[config.mk]
export PLATFORM = asap7
export DESIGN_NAME = dmem_bus_bridge
export DESIGN_NICKNAME = d
export VERILOG_FILES = /design/src/rtl/dmem_bus_pkg.sv /design/src/rtl/dmem_bus_timer.sv /design/src/rtl/dmem_bus_bridge.sv
export SDC_FILE = /design/constraint.sdc
export NUM_CORES = 1
export LEC_CHECK = 0
export ABC_AREA = 1
export BUFFER_PORTS_ARGS = -buffer_cell BUFx4_ASAP7_75t_R
export CORE_MARGIN = 2
export CORE_UTILIZATION = 53
export CORNER = TC
export CTS_BUF_LIST = BUFx4_ASAP7_75t_R BUFx8_ASAP7_75t_R
export DETAILED_ROUTE_END_ITERATION = 12
export MAX_ROUTING_LAYER = M5
export PLACE_DENSITY_LB_ADDON = 0.05
export SETUP_SLACK_MARGIN = 20.0
export SYNTH_ARGS = -nofsm -noshare
export SYNTH_HDL_FRONTEND = slang
export SYNTH_SLANG_ARGS = --single-unit
[constraint.sdc]
# times in ps, capacitances in fF
create_clock -name clk -period 275 [get_ports clk]
set_input_delay 27.5 -clock clk [delete_from_list [all_inputs] [get_ports clk]]
set_output_delay 27.5 -clock clk [all_outputs]
set_load 3 [all_outputs]
[src/rtl/dmem_bus_pkg.sv]
// -----------------------------------------------------------------------------
// dmem_bus_pkg
// Shared types and constants for the data-memory bus bridge.
// Optional build macro used by the bridge: DMEM_BRIDGE_MISALIGN_CHECK_EN.
// -----------------------------------------------------------------------------
package dmem_bus_pkg;

    // Bridge FSM states
    typedef enum logic [1:0] {
        IDLE = 2'd0,
        REQ  = 2'd1,
        WAIT = 2'd2,
        DONE = 2'd3
    } state_e;

    // Default REQ+WAIT cycle budget before an access is aborted
    localparam int TIMEOUT_DEFAULT = 255;

    // Read data returned to the core when an access is aborted
    localparam logic [31:0] ERR_RDATA = 32'hDEAD_BEEF;

    // True when a word access address is not 4-byte aligned
    function automatic logic is_misaligned(input logic [1:0] addr_lsb);
        return (addr_lsb != 2'b00);
    endfunction

endpackage

[src/rtl/dmem_bus_timer.sv]
// -----------------------------------------------------------------------------
// dmem_bus_timer
// Saturating cycle counter for the bridge access budget. clr has priority
// over en; the count stops at LIMIT-1, where expired is asserted.
// -----------------------------------------------------------------------------
module dmem_bus_timer
    import dmem_bus_pkg::*;
#(
    parameter int LIMIT = TIMEOUT_DEFAULT
) (
    input  logic clk,
    input  logic rst,
    input  logic clr,
    input  logic en,
    output logic expired
);

    localparam int CNT_W = (LIMIT > 1) ? $clog2(LIMIT) : 1;
    localparam logic [CNT_W-1:0] LAST = CNT_W'(LIMIT - 1);

    logic [CNT_W-1:0] count_r;

    // Count REQ/WAIT cycles, restart on clear, hold once the budget is used up
    always_ff @(posedge clk or negedge rst) begin
        if (!rst) begin
            count_r <= '0;
        end else if (clr) begin
            count_r <= '0;
        end else if (en && (count_r != LAST)) begin
            count_r <= count_r + CNT_W'(1);
        end
    end

    // Budget exhausted flag
    always_comb begin
        expired = (count_r == LAST);
    end

endmodule

[src/rtl/dmem_bus_bridge.sv]
// -----------------------------------------------------------------------------
// dmem_bus_bridge
// Converts the MEM-stage single-cycle data port into a valid/ready request
// plus response-valid transaction toward a multi-cycle data memory, stalling
// the pipeline until the access completes.
// Optional build macro: DMEM_BRIDGE_MISALIGN_CHECK_EN -- when defined, a
// request with cpu_addr[1:0] != 0 is rejected in IDLE without any bus
// transaction (IDLE -> DONE, bus_err set, read data 0).
// -----------------------------------------------------------------------------
module dmem_bus_bridge
    import dmem_bus_pkg::*;
#(
    parameter int ADDR_W  = 32,
    parameter int DATA_W  = 32,
    parameter int TIMEOUT = TIMEOUT_DEFAULT
) (
    input  logic              clk,
    input  logic              rst,
    input  logic [ADDR_W-1:0] cpu_addr,
    input  logic [DATA_W-1:0] cpu_wdata,
    input  logic              cpu_we,
    input  logic              cpu_re,
    output logic [DATA_W-1:0] cpu_rdata,
    output logic              cpu_stall,
    output logic              bus_req_valid,
    input  logic              bus_req_ready,
    output logic [ADDR_W-1:0] bus_req_addr,
    output logic [DATA_W-1:0] bus_req_wdata,
    output logic              bus_req_we,
    input  logic              bus_resp_valid,
    input  logic [DATA_W-1:0] bus_resp_rdata,
    output logic              bus_err,
    input  logic              err_clr
);

    state_e            state_r;
    state_e            state_s;

    logic [ADDR_W-1:0] addr_r;
    logic [DATA_W-1:0] wdata_r;
    logic              we_r;
    logic [DATA_W-1:0] rdata_r;
    logic              err_r;
    logic              valid_r;

    logic              cpu_req_s;
    logic              misalign_s;
    logic              accept_s;
    logic              reject_s;
    logic              complete_s;
    logic              resp_take_s;
    logic              timeout_s;
    logic              err_set_s;
    logic              stall_s;
    logic              tmr_clr_s;
    logic              tmr_en_s;
    logic              tmr_expired_s;

    dmem_bus_timer #(
        .LIMIT (TIMEOUT)
    ) u_timer (
        .clk     (clk),
        .rst     (rst),
        .clr     (tmr_clr_s),
        .en      (tmr_en_s),
        .expired (tmr_expired_s)
    );

    // State register
    always_ff @(posedge clk or negedge rst) begin
        if (!rst) begin
            state_r <= IDLE;
        end else begin
            state_r <= state_s;
        end
    end

    // Control decode: request acceptance, completion, timeout and stall
    always_comb begin
        cpu_req_s = cpu_re | cpu_we;
`ifdef DMEM_BRIDGE_MISALIGN_CHECK_EN
        misalign_s = is_misaligned(cpu_addr[1:0]);
`else
        misalign_s = 1'b0;
`endif
        accept_s    = (state_r == IDLE) && cpu_req_s && !misalign_s;
        reject_s    = (state_r == IDLE) && cpu_req_s && misalign_s;
        resp_take_s = (state_r == WAIT) && bus_resp_valid;
        // A write is finished by the handshake, a read only by its response
        complete_s  = ((state_r == REQ) && bus_req_ready && we_r) || resp_take_s;
        tmr_clr_s   = (state_r == IDLE);
        tmr_en_s    = (state_r == REQ) || (state_r == WAIT);
        timeout_s   = tmr_en_s && tmr_expired_s && !complete_s;
        err_set_s   = timeout_s || reject_s;
        // Gated by reset so the freeze drops the instant reset asserts
        stall_s     = rst && (((state_r == IDLE) && cpu_req_s) ||
                              (state_r == REQ) || (state_r == WAIT));
    end

    // Next-state logic
    always_comb begin
        state_s = state_r;
        case (state_r)
            IDLE: begin
                if (reject_s) begin
                    state_s = DONE;
                end else if (accept_s) begin
                    state_s = REQ;
                end else begin
                    state_s = IDLE;
                end
            end
            REQ: begin
                if (timeout_s) begin
                    state_s = DONE;
                end else if (bus_req_ready) begin
                    state_s = we_r ? DONE : WAIT;
                end else begin
                    state_s = REQ;
                end
            end
            WAIT: begin
                if (resp_take_s || timeout_s) begin
                    state_s = DONE;
                end else begin
                    state_s = WAIT;
                end
            end
            DONE: begin
                state_s = IDLE;
            end
            default: begin
                state_s = IDLE;
            end
        endcase
    end

    // Request latches, read data, sticky error and registered request valid
    always_ff @(posedge clk or negedge rst) begin
        if (!rst) begin
            addr_r  <= '0;
            wdata_r <= '0;
            we_r    <= 1'b0;
            rdata_r <= '0;
            err_r   <= 1'b0;
            valid_r <= 1'b0;
        end else begin
            if ((state_r == IDLE) && cpu_req_s) begin
                addr_r  <= cpu_addr;
                wdata_r <= cpu_wdata;
                we_r    <= cpu_we;
            end
            if (resp_take_s) begin
                rdata_r <= bus_resp_rdata;
            end else if (timeout_s) begin
                rdata_r <= DATA_W'(ERR_RDATA);
            end else if (reject_s) begin
                rdata_r <= '0;
            end
            // A new error outranks a simultaneous clear
            if (err_set_s) begin
                err_r <= 1'b1;
            end else if (err_clr) begin
                err_r <= 1'b0;
            end
            valid_r <= (state_s == REQ);
        end
    end

    // Output mapping
    always_comb begin
        cpu_rdata     = rdata_r;
        cpu_stall     = stall_s;
        bus_req_valid = valid_r;
        bus_req_addr  = addr_r;
        bus_req_wdata = wdata_r;
        bus_req_we    = we_r;
        bus_err       = err_r;
    end

endmodule

# --- Yosys cells after proc, flatten, opt, wreduce, memory -nomap -nowiden ---
# Cells that the tools add are included.
word_totals:
  out_inout_bits: 100
  inputBits: 103
  register_bits: 109
op_classes:
  muxes: 12
  bitwise: 1
  n_addsub: 1
  eq_ne: 6
  n_reduce_logical: 18
op_table:
  columns: ["op", "count"]
  rows:
  - ["$mux 32", 2]
  - ["$mux 8", 2]
  - ["$add 8x1->8 const B", 1]
  - ["$eq 8x8->1 const B", 1]
  - ["$logic_and 1x1->1", 8]
  - ["$ne 8x8->1 const B", 1]
  - ["$pmux 2 s4", 1]
  - ["$reduce_bool 2->1", 3]
  - ["$logic_or 1x1->1", 5]
  - ["$mux 1", 5]
  - ["$eq 2x1->1 const B", 2]
  - ["$eq 2x2->1 const B", 2]
  - ["$mux 2", 2]
  - ["$logic_not 2->1", 1]
  - ["$logic_not 1->1", 1]
  - ["$or 1x1->1", 1]

# --- Depth between registers and ports, before layout ---
# Gate-level depths: netlist of run 1.
depth:
  depth_word: 10
  mapped_depth: 7
  ltp_nobuf: 7

# --- Modules after synthesis ---
# Synthesis of run 1 repeated with hierarchy kept, for this count alone.
unflattened:
  hier_cells: 522
  area_unflattened_um2: 74.183
modules_own_cells:
  columns: ["module", "seq_area_each_um2", "instances", "cells_each", "area_per_inst_um2"]
  rows:
  - ["dmem_bus_bridge", 38.287, 1, 460, 66.135]
  - ["dmem_bus_timer", 3.033, 1, 62, 8.048]

# --- Least setup slack after synthesis of run 1 ---
# OpenSTA, ideal clock, no wires.
synth_timing:
  path_kind: "register -> output"
  startpoint: "reg state_r[0]"
  endpoint: "out cpu_stall"
  arrival_time_ps: 245.4
  slack_ps: 2.1
  required_ps: 247.5
  stages_incl_launch_ff: 8
  path_cell_list: "DFFASRHQNx1 > NAND2x2 > INVx4 > OAI21x1 > INVx2 > BUFx6f > BUFx3 > OA21x2"
synth_via:
  elab_chain_len: 5
  elab_cells_between_ends: 7
  classes_between: "2 x eq/ne; 5 x reduce/logical"
synth_rtl:
  columns: ["element", "line", "rtl"]
  rows:
  - ["start: declaration", "dmem_bus_bridge.sv:36", "state_e state_r;"]
  - ["start signal: assignment", "dmem_bus_bridge.sv:74", "state_r <= state_s;"]
  - ["$logic_not 2->1", "dmem_bus_bridge.sv:96", "stall_s = rst && (((state_r == IDLE) && cpu_req_s) ||"]
  - ["$logic_and 1x1->1", "dmem_bus_bridge.sv:96", null]
  - ["$logic_or 1x1->1", "dmem_bus_bridge.sv:96", null]
  - ["$logic_or 1x1->1 *", "dmem_bus_bridge.sv:97", "(state_r == REQ) || (state_r == WAIT));"]
  - ["$logic_and 1x1->1 *", "dmem_bus_bridge.sv:96", null]
  - ["end: declaration", "dmem_bus_bridge.sv:24", "output logic cpu_stall,"]
# Mark *: on every way between the ends. The rest lies on a longest branch, timed or not.

# --- Final worst setup path of run 1 ---
# Ends and elaborated chain as after synthesis.

==> metrics.cfg, run 1 <==
[run_status]
status=complete, but fails checks
violations=negative setup slack

[clocking]
clkSlewWorstSetupHoldPaths_ps=30
cts_buffers=9
root_buffer=BUFx4
h-tree-depth=3
tritoncts=done
cts.sinks=109
insertion_delay_ps=68
cts.path.max_buffers=2

[timing]
grt_setup_unrepaired=true
tightest_slew_ps=201
setup_tns_ps=-69.0
hold_viol=0
setup_viol=16
fin_skew_ps=5.40
holdWs_ps=2.03
slew_headroom_pct=37.2
worst_slack_ps=-9.12
min_period_ps=284
period_share_pct=103
max_freq_mhz=3520
maxSlewViolCount=0

[synth]
synth_cell_types=27
yosysWarnings=1
yosysTopAreaCellShare_pct=56.3
syn_avg_cell_area_um2=0.147
async_flop_share_pct=100
synth.area.top_cells=DFFASRHQNx1 (56%), AND2x2 (9.1%), INVx1 (8.0%), AO21x2 (6.8%), AOI22x1 (4.8%)
synth-seq-cells=109
synth_cells=500
synth-main-ff-cell=DFFASRHQNx1
synth_most_common_cell=INVx1
synthesis.area_um2=73.4
yosys.area.top_type=DFFASRHQNx1
netlist_top_cells_count=INVx1 (135), DFFASRHQNx1 (109), AND2x2 (76), AO21x2 (49)
ys_seq_area_share_pct=56.3

[global_route]
grt_util_all_layers_pct=12.9
grt-ovfl-total=0
grt_pass1_vias=5928
grt_max_degree=61
grt_first_pass_wirelength_um=3090

[die]
die_h_um=15.8
die_area_um2=249
start_util_pct=54.0
core_um2=136
rows=43
ios=203
die_w_um=15.8

[detailed_routing]
vias=6638
drt_iter0_drc=226
dr.pass1.iters=3
wl_per_cell_um=2.22
wl_um=2410
viasPerCell=6.11
drc_errors=0
final_antenna_net_count=0

[critical_path]
rrSetupSlack_ps=-6
critPathRequiredTime_ps=248
cp_max_fo=3
cp-end-kind=output port
critPathCapture=cpu_stall
worstPathArrival_ps=257
start_kind=register
critPathLaunch=state_r[0]
setup.worst_path.class=reg -> out
reg2reg_depth=8
timing.rr.start=state_r[0]
r2r_end=cpu_rdata[15]

[placed_design]
dpl.hpwl_um=1450
portBuffers=202
place_congestion=0.600

[pwr]
pwr-share-seq_pct=28.2
leakage_nw=104
ir_drop_v=0.0119
intPower_w=0.00194
clkPwrFrac_pct=8.0
pwr-share-comb_pct=63.8
p_sw_w=0.00113
switching_share_pct=36.7
power_density_mw_per_mm2=24800

[cells_and_area]
drive_above_1_share_pct=55.5
area_delta_synth_final_pct=68.2
final_nets=1099
n_antenna_cell=0
fillers=406

[run]
maxCapViolCount=0

[min_path]
hp-class=in -> reg
hold_start=bus_resp_rdata[19]

## worst min-delay path by stage
stage	endpoint	slack, ps	depth (start not counted)
3_3_place_gp	cpu_rdata[3]	27	1
5_1_grt	bus_req_addr[1]	-1	3
6_report	cpu_rdata[19]	2	4
3_5_place_dp	cpu_rdata[3]	27	1
4_1_cts	bus_req_addr[15]	0.07	3
2_1_floorplan	bus_err	6	0
## layout make-up
class	count	area (um^2)	area share, %
Timing Repair Buffer	396	39.2	31.8
Sequential cell	109	41.3	33.4
Clock buffer	12	1.37	1.11
Tie cell	109	4.77	3.86
Tap cell	86	2.51	2.03
Clock inverter	3	0.248	0.201
Inverter	137	6.08	4.92
Multi-Input combinational cell	234	28.0	22.7
## worst max-delay path, stage by stage (launching register included)
cell,delay [ps]
DFFASRHQNx1,84
NAND2x2,27
INVx4,10
OAI21x1,11
INVx2,11
OA21x2,26
BUFx6f,19
## cells in the final DEF, fill, tap and decap left out
cell,count
BUFx4,211
BUFx2,146
INVx1,133
DFFASRHQNx1,109
TIEHIx1,109
AND2x4,64
AO21x2,49
AOI22x1,24
AO21x1,24
BUFx6f,19
NOR2x1,16
BUFx3,15
AND2x2,12
BUFx12f,12
NAND2x1,9
NAND2x2,7
OAI21x1,7
AOI21x1,6
OA21x2,4
INVx2,3
INVx4,3
NAND3x1,3
NOR3x1,2
BUFx8,2
BUFx16f,2
OAI22x1,1
AO31x2,1
NOR2x2,1
XOR2x2,1
OR3x1,1
AND3x4,1
AO32x1,1
INVx3,1
BUFx10,1
## logic make-up after synthesis
family,after synthesis,synth area share [%]
buffers and inverters,157,11.1
AO/OA/AOI/OAI,117,17.7
AND/OR/NAND/NOR,115,14.6
flip-flops,109,56.3
XOR/XNOR,1,0.218
other,1,0.0596
## power groups by stage
stage	combinational, W	sequential (W)	clock (W)
floorplan	0.00100	0.000866	0
global placement	0.00144	0.000876	0
detailed placement	0.00146	0.000880	0
CTS	0.00160	0.000858	0.000246
global route	0.00202	0.000871	0.000261
finish	0.00196	0.000864	0.000247
## routing by layer
layer / global-route usage, % / routed length (um) / vias to the layer above / share of wire [%]
M7: - / 0 / - / 0
M6: - / 0 / 0 / 0
M5: 4.90 / 166 / 0 / 6.9
M4: 4.40 / 331 / 135 / 14
M3: 19.9 / 1220 / 609 / 50
M2: 19.3 / 696 / 3514 / 29
M1: - / - / 2380 / -
## flip-flops by register name (all words and copies together) (netlist names)
register         flops
bus_req_addr        32
bus_req_wdata       32
cpu_rdata           32
u_timer.count_r      8
state_r              2
bus_err              1
bus_req_valid        1
bus_req_we           1
## metrics by stage
step / power, W / setup slack, ps / std cells / instance area, um^2 / util, %
final: 0.00307 / -9.12 / 1086 / 124 / 90.8
after global routing: 0.00315 / -17.6 / 1086 / 124 / 90.8
after CTS: 0.00270 / -8.05 / 1031 / 113 / 83.3
after detailed placement: 0.00234 / 22.4 / 887 / 100 / 73.8
after global placement: 0.00232 / 26.8 / 887 / 100 / 73.8
after floorplan: 0.00187 / 9.51 / 608 / 78.3 / -
## timing repair
item / in CTS / in global routing
hold buffers: 121 / 25
hold endpoints to repair: 100 / 25
setup buffers: 6 / 18
gates resized for setup: 31 / 105
setup endpoints to repair: 23 / 103
pin swaps: 38 / 11
gates cloned: 2 / 12
Note: power is estimated with default switching activity, not from simulation.
==> run 2, diff against run 1 <==
ABC_AREA = unset   (was 1)
CORE_UTILIZATION = 48   (was 53)
clock period = 245 ps   (was 275 ps; I/O delays follow)
==> run 2 against run 1 <==
  * The run ends with negative hold slack, max-slew violations, negative setup slack unresolved
  * Global-route usage down 0.64 points
  * Utilization shrank 13 points
  * Worst setup slack worse by 21 ps
  * Clock power up 12%
  * Total power fell by 2.5%
  * Critical path depth decreased by 2
  * Routed wire length fell by 13%
  * Synthesized cell count shrank 3.0%
  * Sequential share of layout area rose by 2.1 points
  * Cell area down 5.9%
  * Hold slack got worse by 16 ps
  * Largest power group unchanged
==> metrics.cfg, run 2 <==
[critical_path]
rrSetupSlack_ps=-26  ; -20 ps
cp-end-kind=output port
cp_slowest_stage_delay_ps=77  ; -6 ps
setup.worst_path.class=reg -> out
reg2reg_depth=7  ; -1
critPathSlowestCell=DFFASRHQNx1
cp_max_fo=4  ; +1
worstPathCellList=BUFx3 > XOR2x2 > OA21x2 > BUFx6f
worstPathArrival_ps=251  ; -6 ps
timing.rr.start=state_r[0]
critPathRequiredTime_ps=221  ; -27 ps
critical-path-top-delay-family=flip-flops
r2r_end=cpu_rdata[29]
start_kind=register
crit_buf_inv=2  ; -1

[cells_and_area]
seqCellArea_um2=41.3  ; unchanged
fin_util_pct=78.0  ; -13 points
multi_input_area_um2=25.4  ; -9.4%
final_nets=1070  ; -2.6%
final_common_cell=BUFx4
final_cell_mix=BUFx4 (210), BUFx2 (139), DFFASRHQNx1 (109), TIEHIx1 (109), INVx1 (104)
fillers=731  ; +80%
area_delta_synth_final_pct=58.5
drive_above_1_share_pct=57.3  ; +1.8 points
n_antenna_cell=0  ; unchanged

[synth]
yosysWarnings=1  ; unchanged
synth-seq-cells=109  ; unchanged
synth-main-ff-cell=DFFASRHQNx1
synth_cell_types=29  ; +7.4%
synth.area.top_cells=DFFASRHQNx1 (56%), AND2x2 (8.3%), INVx1 (6.2%), AO21x2 (5.6%), OA22x2 (4.8%)
synthesis.area_um2=73.4  ; about the same
synth_cells=485  ; -3.0%
async_flop_share_pct=100  ; unchanged
netlist_top_cells_count=DFFASRHQNx1 (109), INVx1 (104), AND2x2 (70), AO21x2 (40), NAND2x1 (30)
syn_avg_cell_area_um2=0.151  ; +3.0%
ys_seq_area_share_pct=56.3  ; about the same
yosys.area.top_type=DFFASRHQNx1
yosysTopAreaCellShare_pct=56.3  ; about the same
synth_most_common_cell=DFFASRHQNx1

[clocking]
clkSlewWorstSetupHoldPaths_ps=31  ; about the same
root_buffer=BUFx4
h-tree-depth=3  ; unchanged
insertion_delay_ps=67  ; about the same
cts.sinks=109  ; unchanged
cts.path.max_buffers=2  ; unchanged
cts_buffers=9  ; unchanged
tritoncts=done

[timing]
worst_slack_ps=-30.2  ; -21.1 ps
min_period_ps=275
setup_tns_ps=-673  ; -604 ps
maxSlewViolCount=67  ; +67
fin_skew_ps=4.37  ; -1.02 ps
setup_viol=51  ; +35
holdWs_ps=-14.1  ; -16.1 ps
hold_viol=4  ; +4
max_freq_mhz=3630
period_share_pct=112
tightest_slew_ps=405  ; +204 ps
grt_setup_unrepaired=true
slew_headroom_pct=-26.5  ; -64 points

[pwr]
power_w=0.00299  ; -2.5%
power_density_mw_per_mm2=25700  ; +3.6%
ir_drop_v=0.00780  ; -35%
leakage_nw=91.6  ; -12%

[detailed_routing]
drc_errors=0  ; unchanged
wl_um=2100  ; -13%
dr_wl_m3_um=1020  ; -16%
viasPerCell=5.96  ; -2.5%
wl_m2_um=665  ; -4.5%
dr.pass1.iters=4  ; +1
wl_m4_um=236  ; -29%
vias=6332  ; -4.6%
wl_per_cell_um=1.98  ; -11%
final_antenna_net_count=0  ; unchanged
drt_iter0_drc=183  ; -19%

[run_status]
status=complete, but fails checks
violations=negative hold slack, max-slew violations, negative setup slack

[global_route]
grt_util_all_layers_pct=12.2  ; -0.64 points
grt_max_degree=110  ; +80%
grt-ovfl-total=0  ; unchanged
grt_pass1_vias=6249  ; +5.4%
grt_first_pass_wirelength_um=3170  ; +2.7%

[placed_design]
dpl.hpwl_um=1480  ; +1.7%
place_congestion=0.623  ; +3.8%
post-place-ws_ps=-7.52  ; -29.9 ps
portBuffers=202  ; unchanged

[die]
rows=45  ; +4.7%
die_h_um=16.4  ; +3.7%
die_area_um2=268  ; +7.6%
ios=203  ; unchanged
die_w_um=16.4  ; +3.7%
start_util_pct=49.3  ; -4.7 points
core_um2=149  ; +9.5%

[run]
maxCapViolCount=0  ; unchanged

[min_path]
hp-class=in -> async

-- run 2: area by class of cell --
cell class,instances,share of cell area (%)
flip-flops and latches,109,35.5
repair buffers,384,30.8
multi-input cells,249,21.8
tie cells,109,4.10
inverters,105,3.98
well taps,90,2.26
clock buffers,11,1.09
clock inverters,5,0.351
-- run 2: worst reg2reg max path, stage delays in order, from the launching register on --
cell,delay (ps)
DFFASRHQNx1,76
BUFx6f,27
BUFx6f,18
INVx3,9
OR3x1,39
BUFx10,38
AND2x2,24
AO22x1,22
-- run 2: cell families after synthesis --
group / Yosys count / share of synthesized area (%)
DFF: 109 / 56.3
other: 1 / 0.0596
xor gates and xnor gates: 2 / 0.437
and+or+nand+nor: 123 / 15.2
buffers and inverters: 130 / 9.82
AOI/OAI and AO/OA: 120 / 18.2
-- run 2: what timing repair did --
item / CTS / global route
hold endpoints to repair: 98 / 13
endpoints found under the setup margin: 101 / 110
pin swaps: 10 / 3
hold buffers: 135 / 3
gates resized for setup: 18 / 7
setup buffers: 11 / 6
cloned: 6 / 3
-- run 2: metal layers --
layer / part of all wire, % / GRT usage (%)
M3: 48 / 19.3
M2: 32 / 18.3
M7: 0 / -
M6: 0 / -
M4: 11 / 3.45
M5: 8.7 / 4.87
-- run 2: worst max-delay path by stage --
stage,from,end,slack (ps),cells past startpoint
5_1_grt,state_r[1],cpu_stall,-39,4
2_1_floorplan,u_timer.count_r[3],cpu_rdata[10],13,5
3_5_place_dp,state_r[1],cpu_rdata[16],-8,4
4_1_cts,state_r[1],cpu_stall,-31,4
3_3_place_gp,state_r[1],cpu_rdata[18],-3,4
6_report,state_r[1],cpu_stall,-30,4
-- run 2: through the flow --
step	hold slack [ps]	instances	area, um^2
floorplan	3.34	593	78.1
global placement	43.9	882	101
detailed placement	44.4	882	101
CTS	0.145	1050	115
global route	2.01	1062	116
finish	-14.1	1062	116
-- run 2: report_power, final --
| group | internal (W) | leakage [nW] | switching, W | total [W] |
|---|---|---|---|---|
| clock network | 0.000104 | 2.01 | 0.000174 | 0.000277 |
| registers | 0.000859 | 19.0 | 0.000108 | 0.000967 |
| logic | 0.000945 | 70.6 | 0.000799 | 0.00174 |
==> run 3, diff against run 2 <==
PLACE_DENSITY = 0.8   (was unset)
PLACE_DENSITY_LB_ADDON = unset   (was 0.05)
==> run 3 against run 2 <==
  * Critical path type is now reg -> reg
  * Critical endpoint is now cpu_rdata[21]
  * Clock power is 6% higher
  * Cell area is 2.7% higher
  * Worst setup slack worse by 11 ps
  * The flow finishes with violations (negative hold slack, negative setup slack)
==> metrics.cfg, run 3 (synthesis gave the netlist of run 2 again) <==
[cells_and_area]
final_nets=1079  ; +0.84%
fin_area_um2=119  ; +2.7%
drive_above_1_share_pct=58.2  ; +0.90 points
n_antenna_cell=0  ; unchanged
final_common_cell=BUFx4
area_delta_synth_final_pct=62.8
fillers=604  ; -17%
final_cell_mix=BUFx4 (210), BUFx2 (135), DFFASRHQNx1 (109), TIEHIx1 (109), INVx1 (103)

[placed_design]
place_congestion=0.621  ; -0.19%
place_area_um2=102  ; +0.58%
post-place-ws_ps=3.33  ; +10.8 ps
portBuffers=202  ; unchanged
dpl.hpwl_um=1490  ; +1.0%

[critical_path]
cp_common_cell=BUFx6f
critPathSlowestCell=DFFASRHQNx1
worstPathCellList=BUFx3 > BUFx6f > BUFx6f > INVx3 > OR3x2 > BUFx6f > BUFx12f > NAND2x2 > OA22x2
worstPathArrival_ps=337  ; +86 ps
start_kind=register
cp_slowest_stage_delay_ps=66  ; -11 ps
cp_max_fo=7  ; +3
setup.worst_path.class=reg -> reg
cp-end-kind=register
critPathRequiredTime_ps=296  ; +75 ps

[global_route]
grt-ovfl-total=0  ; unchanged
grt_max_degree=110  ; unchanged
grt_util_all_layers_pct=12.5  ; +0.30 points
grt_first_pass_wirelength_um=3240  ; +2.2%
grt_pass1_vias=6225  ; -0.38%

[clocking]
insertion_delay_ps=67  ; about the same
cts.sinks=109  ; unchanged
h-tree-depth=3  ; unchanged
cts.path.max_buffers=2  ; unchanged
tritoncts=done
clkSlewWorstSetupHoldPaths_ps=30  ; about the same
cts_buffers=9  ; unchanged
root_buffer=BUFx4

[run_status]
status=complete, but fails checks
violations=negative hold slack, negative setup slack

[detailed_routing]
drt_iter0_drc=150  ; -18%
final_antenna_net_count=0  ; unchanged
wl_per_cell_um=2.21  ; +12%
drc_errors=0  ; unchanged
wl_um=2370  ; +13%
vias=6640  ; +4.9%
viasPerCell=6.20  ; +4.0%
dr.pass1.iters=4  ; unchanged

[die]
die_area_um2=268  ; unchanged
start_util_pct=49.3  ; unchanged
die_h_um=16.4  ; unchanged
ios=203  ; unchanged
core_um2=149  ; unchanged
die_w_um=16.4  ; unchanged
rows=45  ; unchanged

[timing]
hold_viol=6  ; +2
period_share_pct=117  ; +4.4 points
setup_tns_ps=-1173  ; -501 ps
setup_viol=39  ; -24%
fin_skew_ps=4.87  ; +0.497 ps
worst_slack_ps=-41.0  ; -10.8 ps
grt_setup_unrepaired=true
slew_headroom_pct=1.01  ; +28 points
tightest_slew_ps=317  ; -88.2 ps
holdWs_ps=-23.0  ; -8.94 ps
min_period_ps=286  ; +10.8 ps
max_freq_mhz=3500  ; -3.8%
maxSlewViolCount=0  ; -100%

[pwr]
leakage_nw=99.0  ; +8.1%
power_w=0.00314  ; +5.1%
power_density_mw_per_mm2=26300  ; +2.3%
ir_drop_v=0.00757  ; -2.9%

[min_path]
hp-class=in -> async

[run]
maxCapViolCount=0  ; unchanged

## run 3: cell count changes in the layout (fill, tap and decap cells not counted), moves of 2 or more
cell,change
AND2x4,+3
BUFx8,+2
INVx2,+2
AND2x2,-3
INVx3,-2
BUFx6f,+15
BUFx16f,+3
OA21x2,-3
BUFx10,-2
BUFx2,-4
## run 3: through the flow
step	std cells	util [%]
after detailed placement	884	68.3
after global placement	884	68.3
after floorplan	593	-
after CTS	1037	76.9
after global routing	1071	80.2
final	1071	80.2
## run 3: final timing paths
| path | startpoint | slack, ps | cells past startpoint | end |
|---|---|---|---|---|
| hold / removal | rst | -23 | 2 | u_timer.count_r[4] |
| min in group clk | bus_resp_rdata[7] | 4 | 3 | cpu_rdata[7] |
| setup / recovery | state_r[0] | -41 | 9 | cpu_rdata[21] |
| max in group asynchronous | rst | 158 | 2 | bus_req_addr[3] |
| setup reg to reg | state_r[0] | -41 | 9 | cpu_rdata[21] |
| hold reg to reg | bus_err | 56 | 1 | bus_err |
## run 3: layout make-up
class	count	area (um^2)	share of cell area, %
tie cells	109	4.77	3.99
well taps	90	2.62	2.20
multi-input cells	245	25.3	21.2
clock inverters	3	0.204	0.171
flip-flops and latches	109	41.3	34.6
repair buffers	397	38.9	32.6
clock buffers	13	1.62	1.36
inverters	105	4.64	3.88
## run 3: timing repair
item                                   in CTS  in global routing
endpoints found under the hold margin      94                 14
resized for setup                          21                 25
gates cloned                                5                  5
hold buffers                              120                 14
pin swaps                                  11                 16
setup buffers                              12                 15
setup endpoints to repair                  75                 98
## run 3: metal layers
metal	vias to the layer above	GRT usage, %	wire length [um]
M1	2378	-	-
M2	3518	19.0	712
M3	602	19.9	1160
M4	142	3.39	301
M5	0	4.84	195
M6	0	-	0
M7	-	-	0
## run 3: worst max-delay path, delay by kind of cell, from the launching register on
family	cells	cell delay (ps)
flops	1	66
compound gates	1	27
simple gates	2	58
buf+inv	6	115
## run 3: where the power goes
group	internal (W)	switching (W)	total (W)
registers	0.000858	0.000111	0.000969
clock network	0.000125	0.000168	0.000294
logic	0.00103	0.000845	0.00188
total	0.00202	0.00112	0.00314
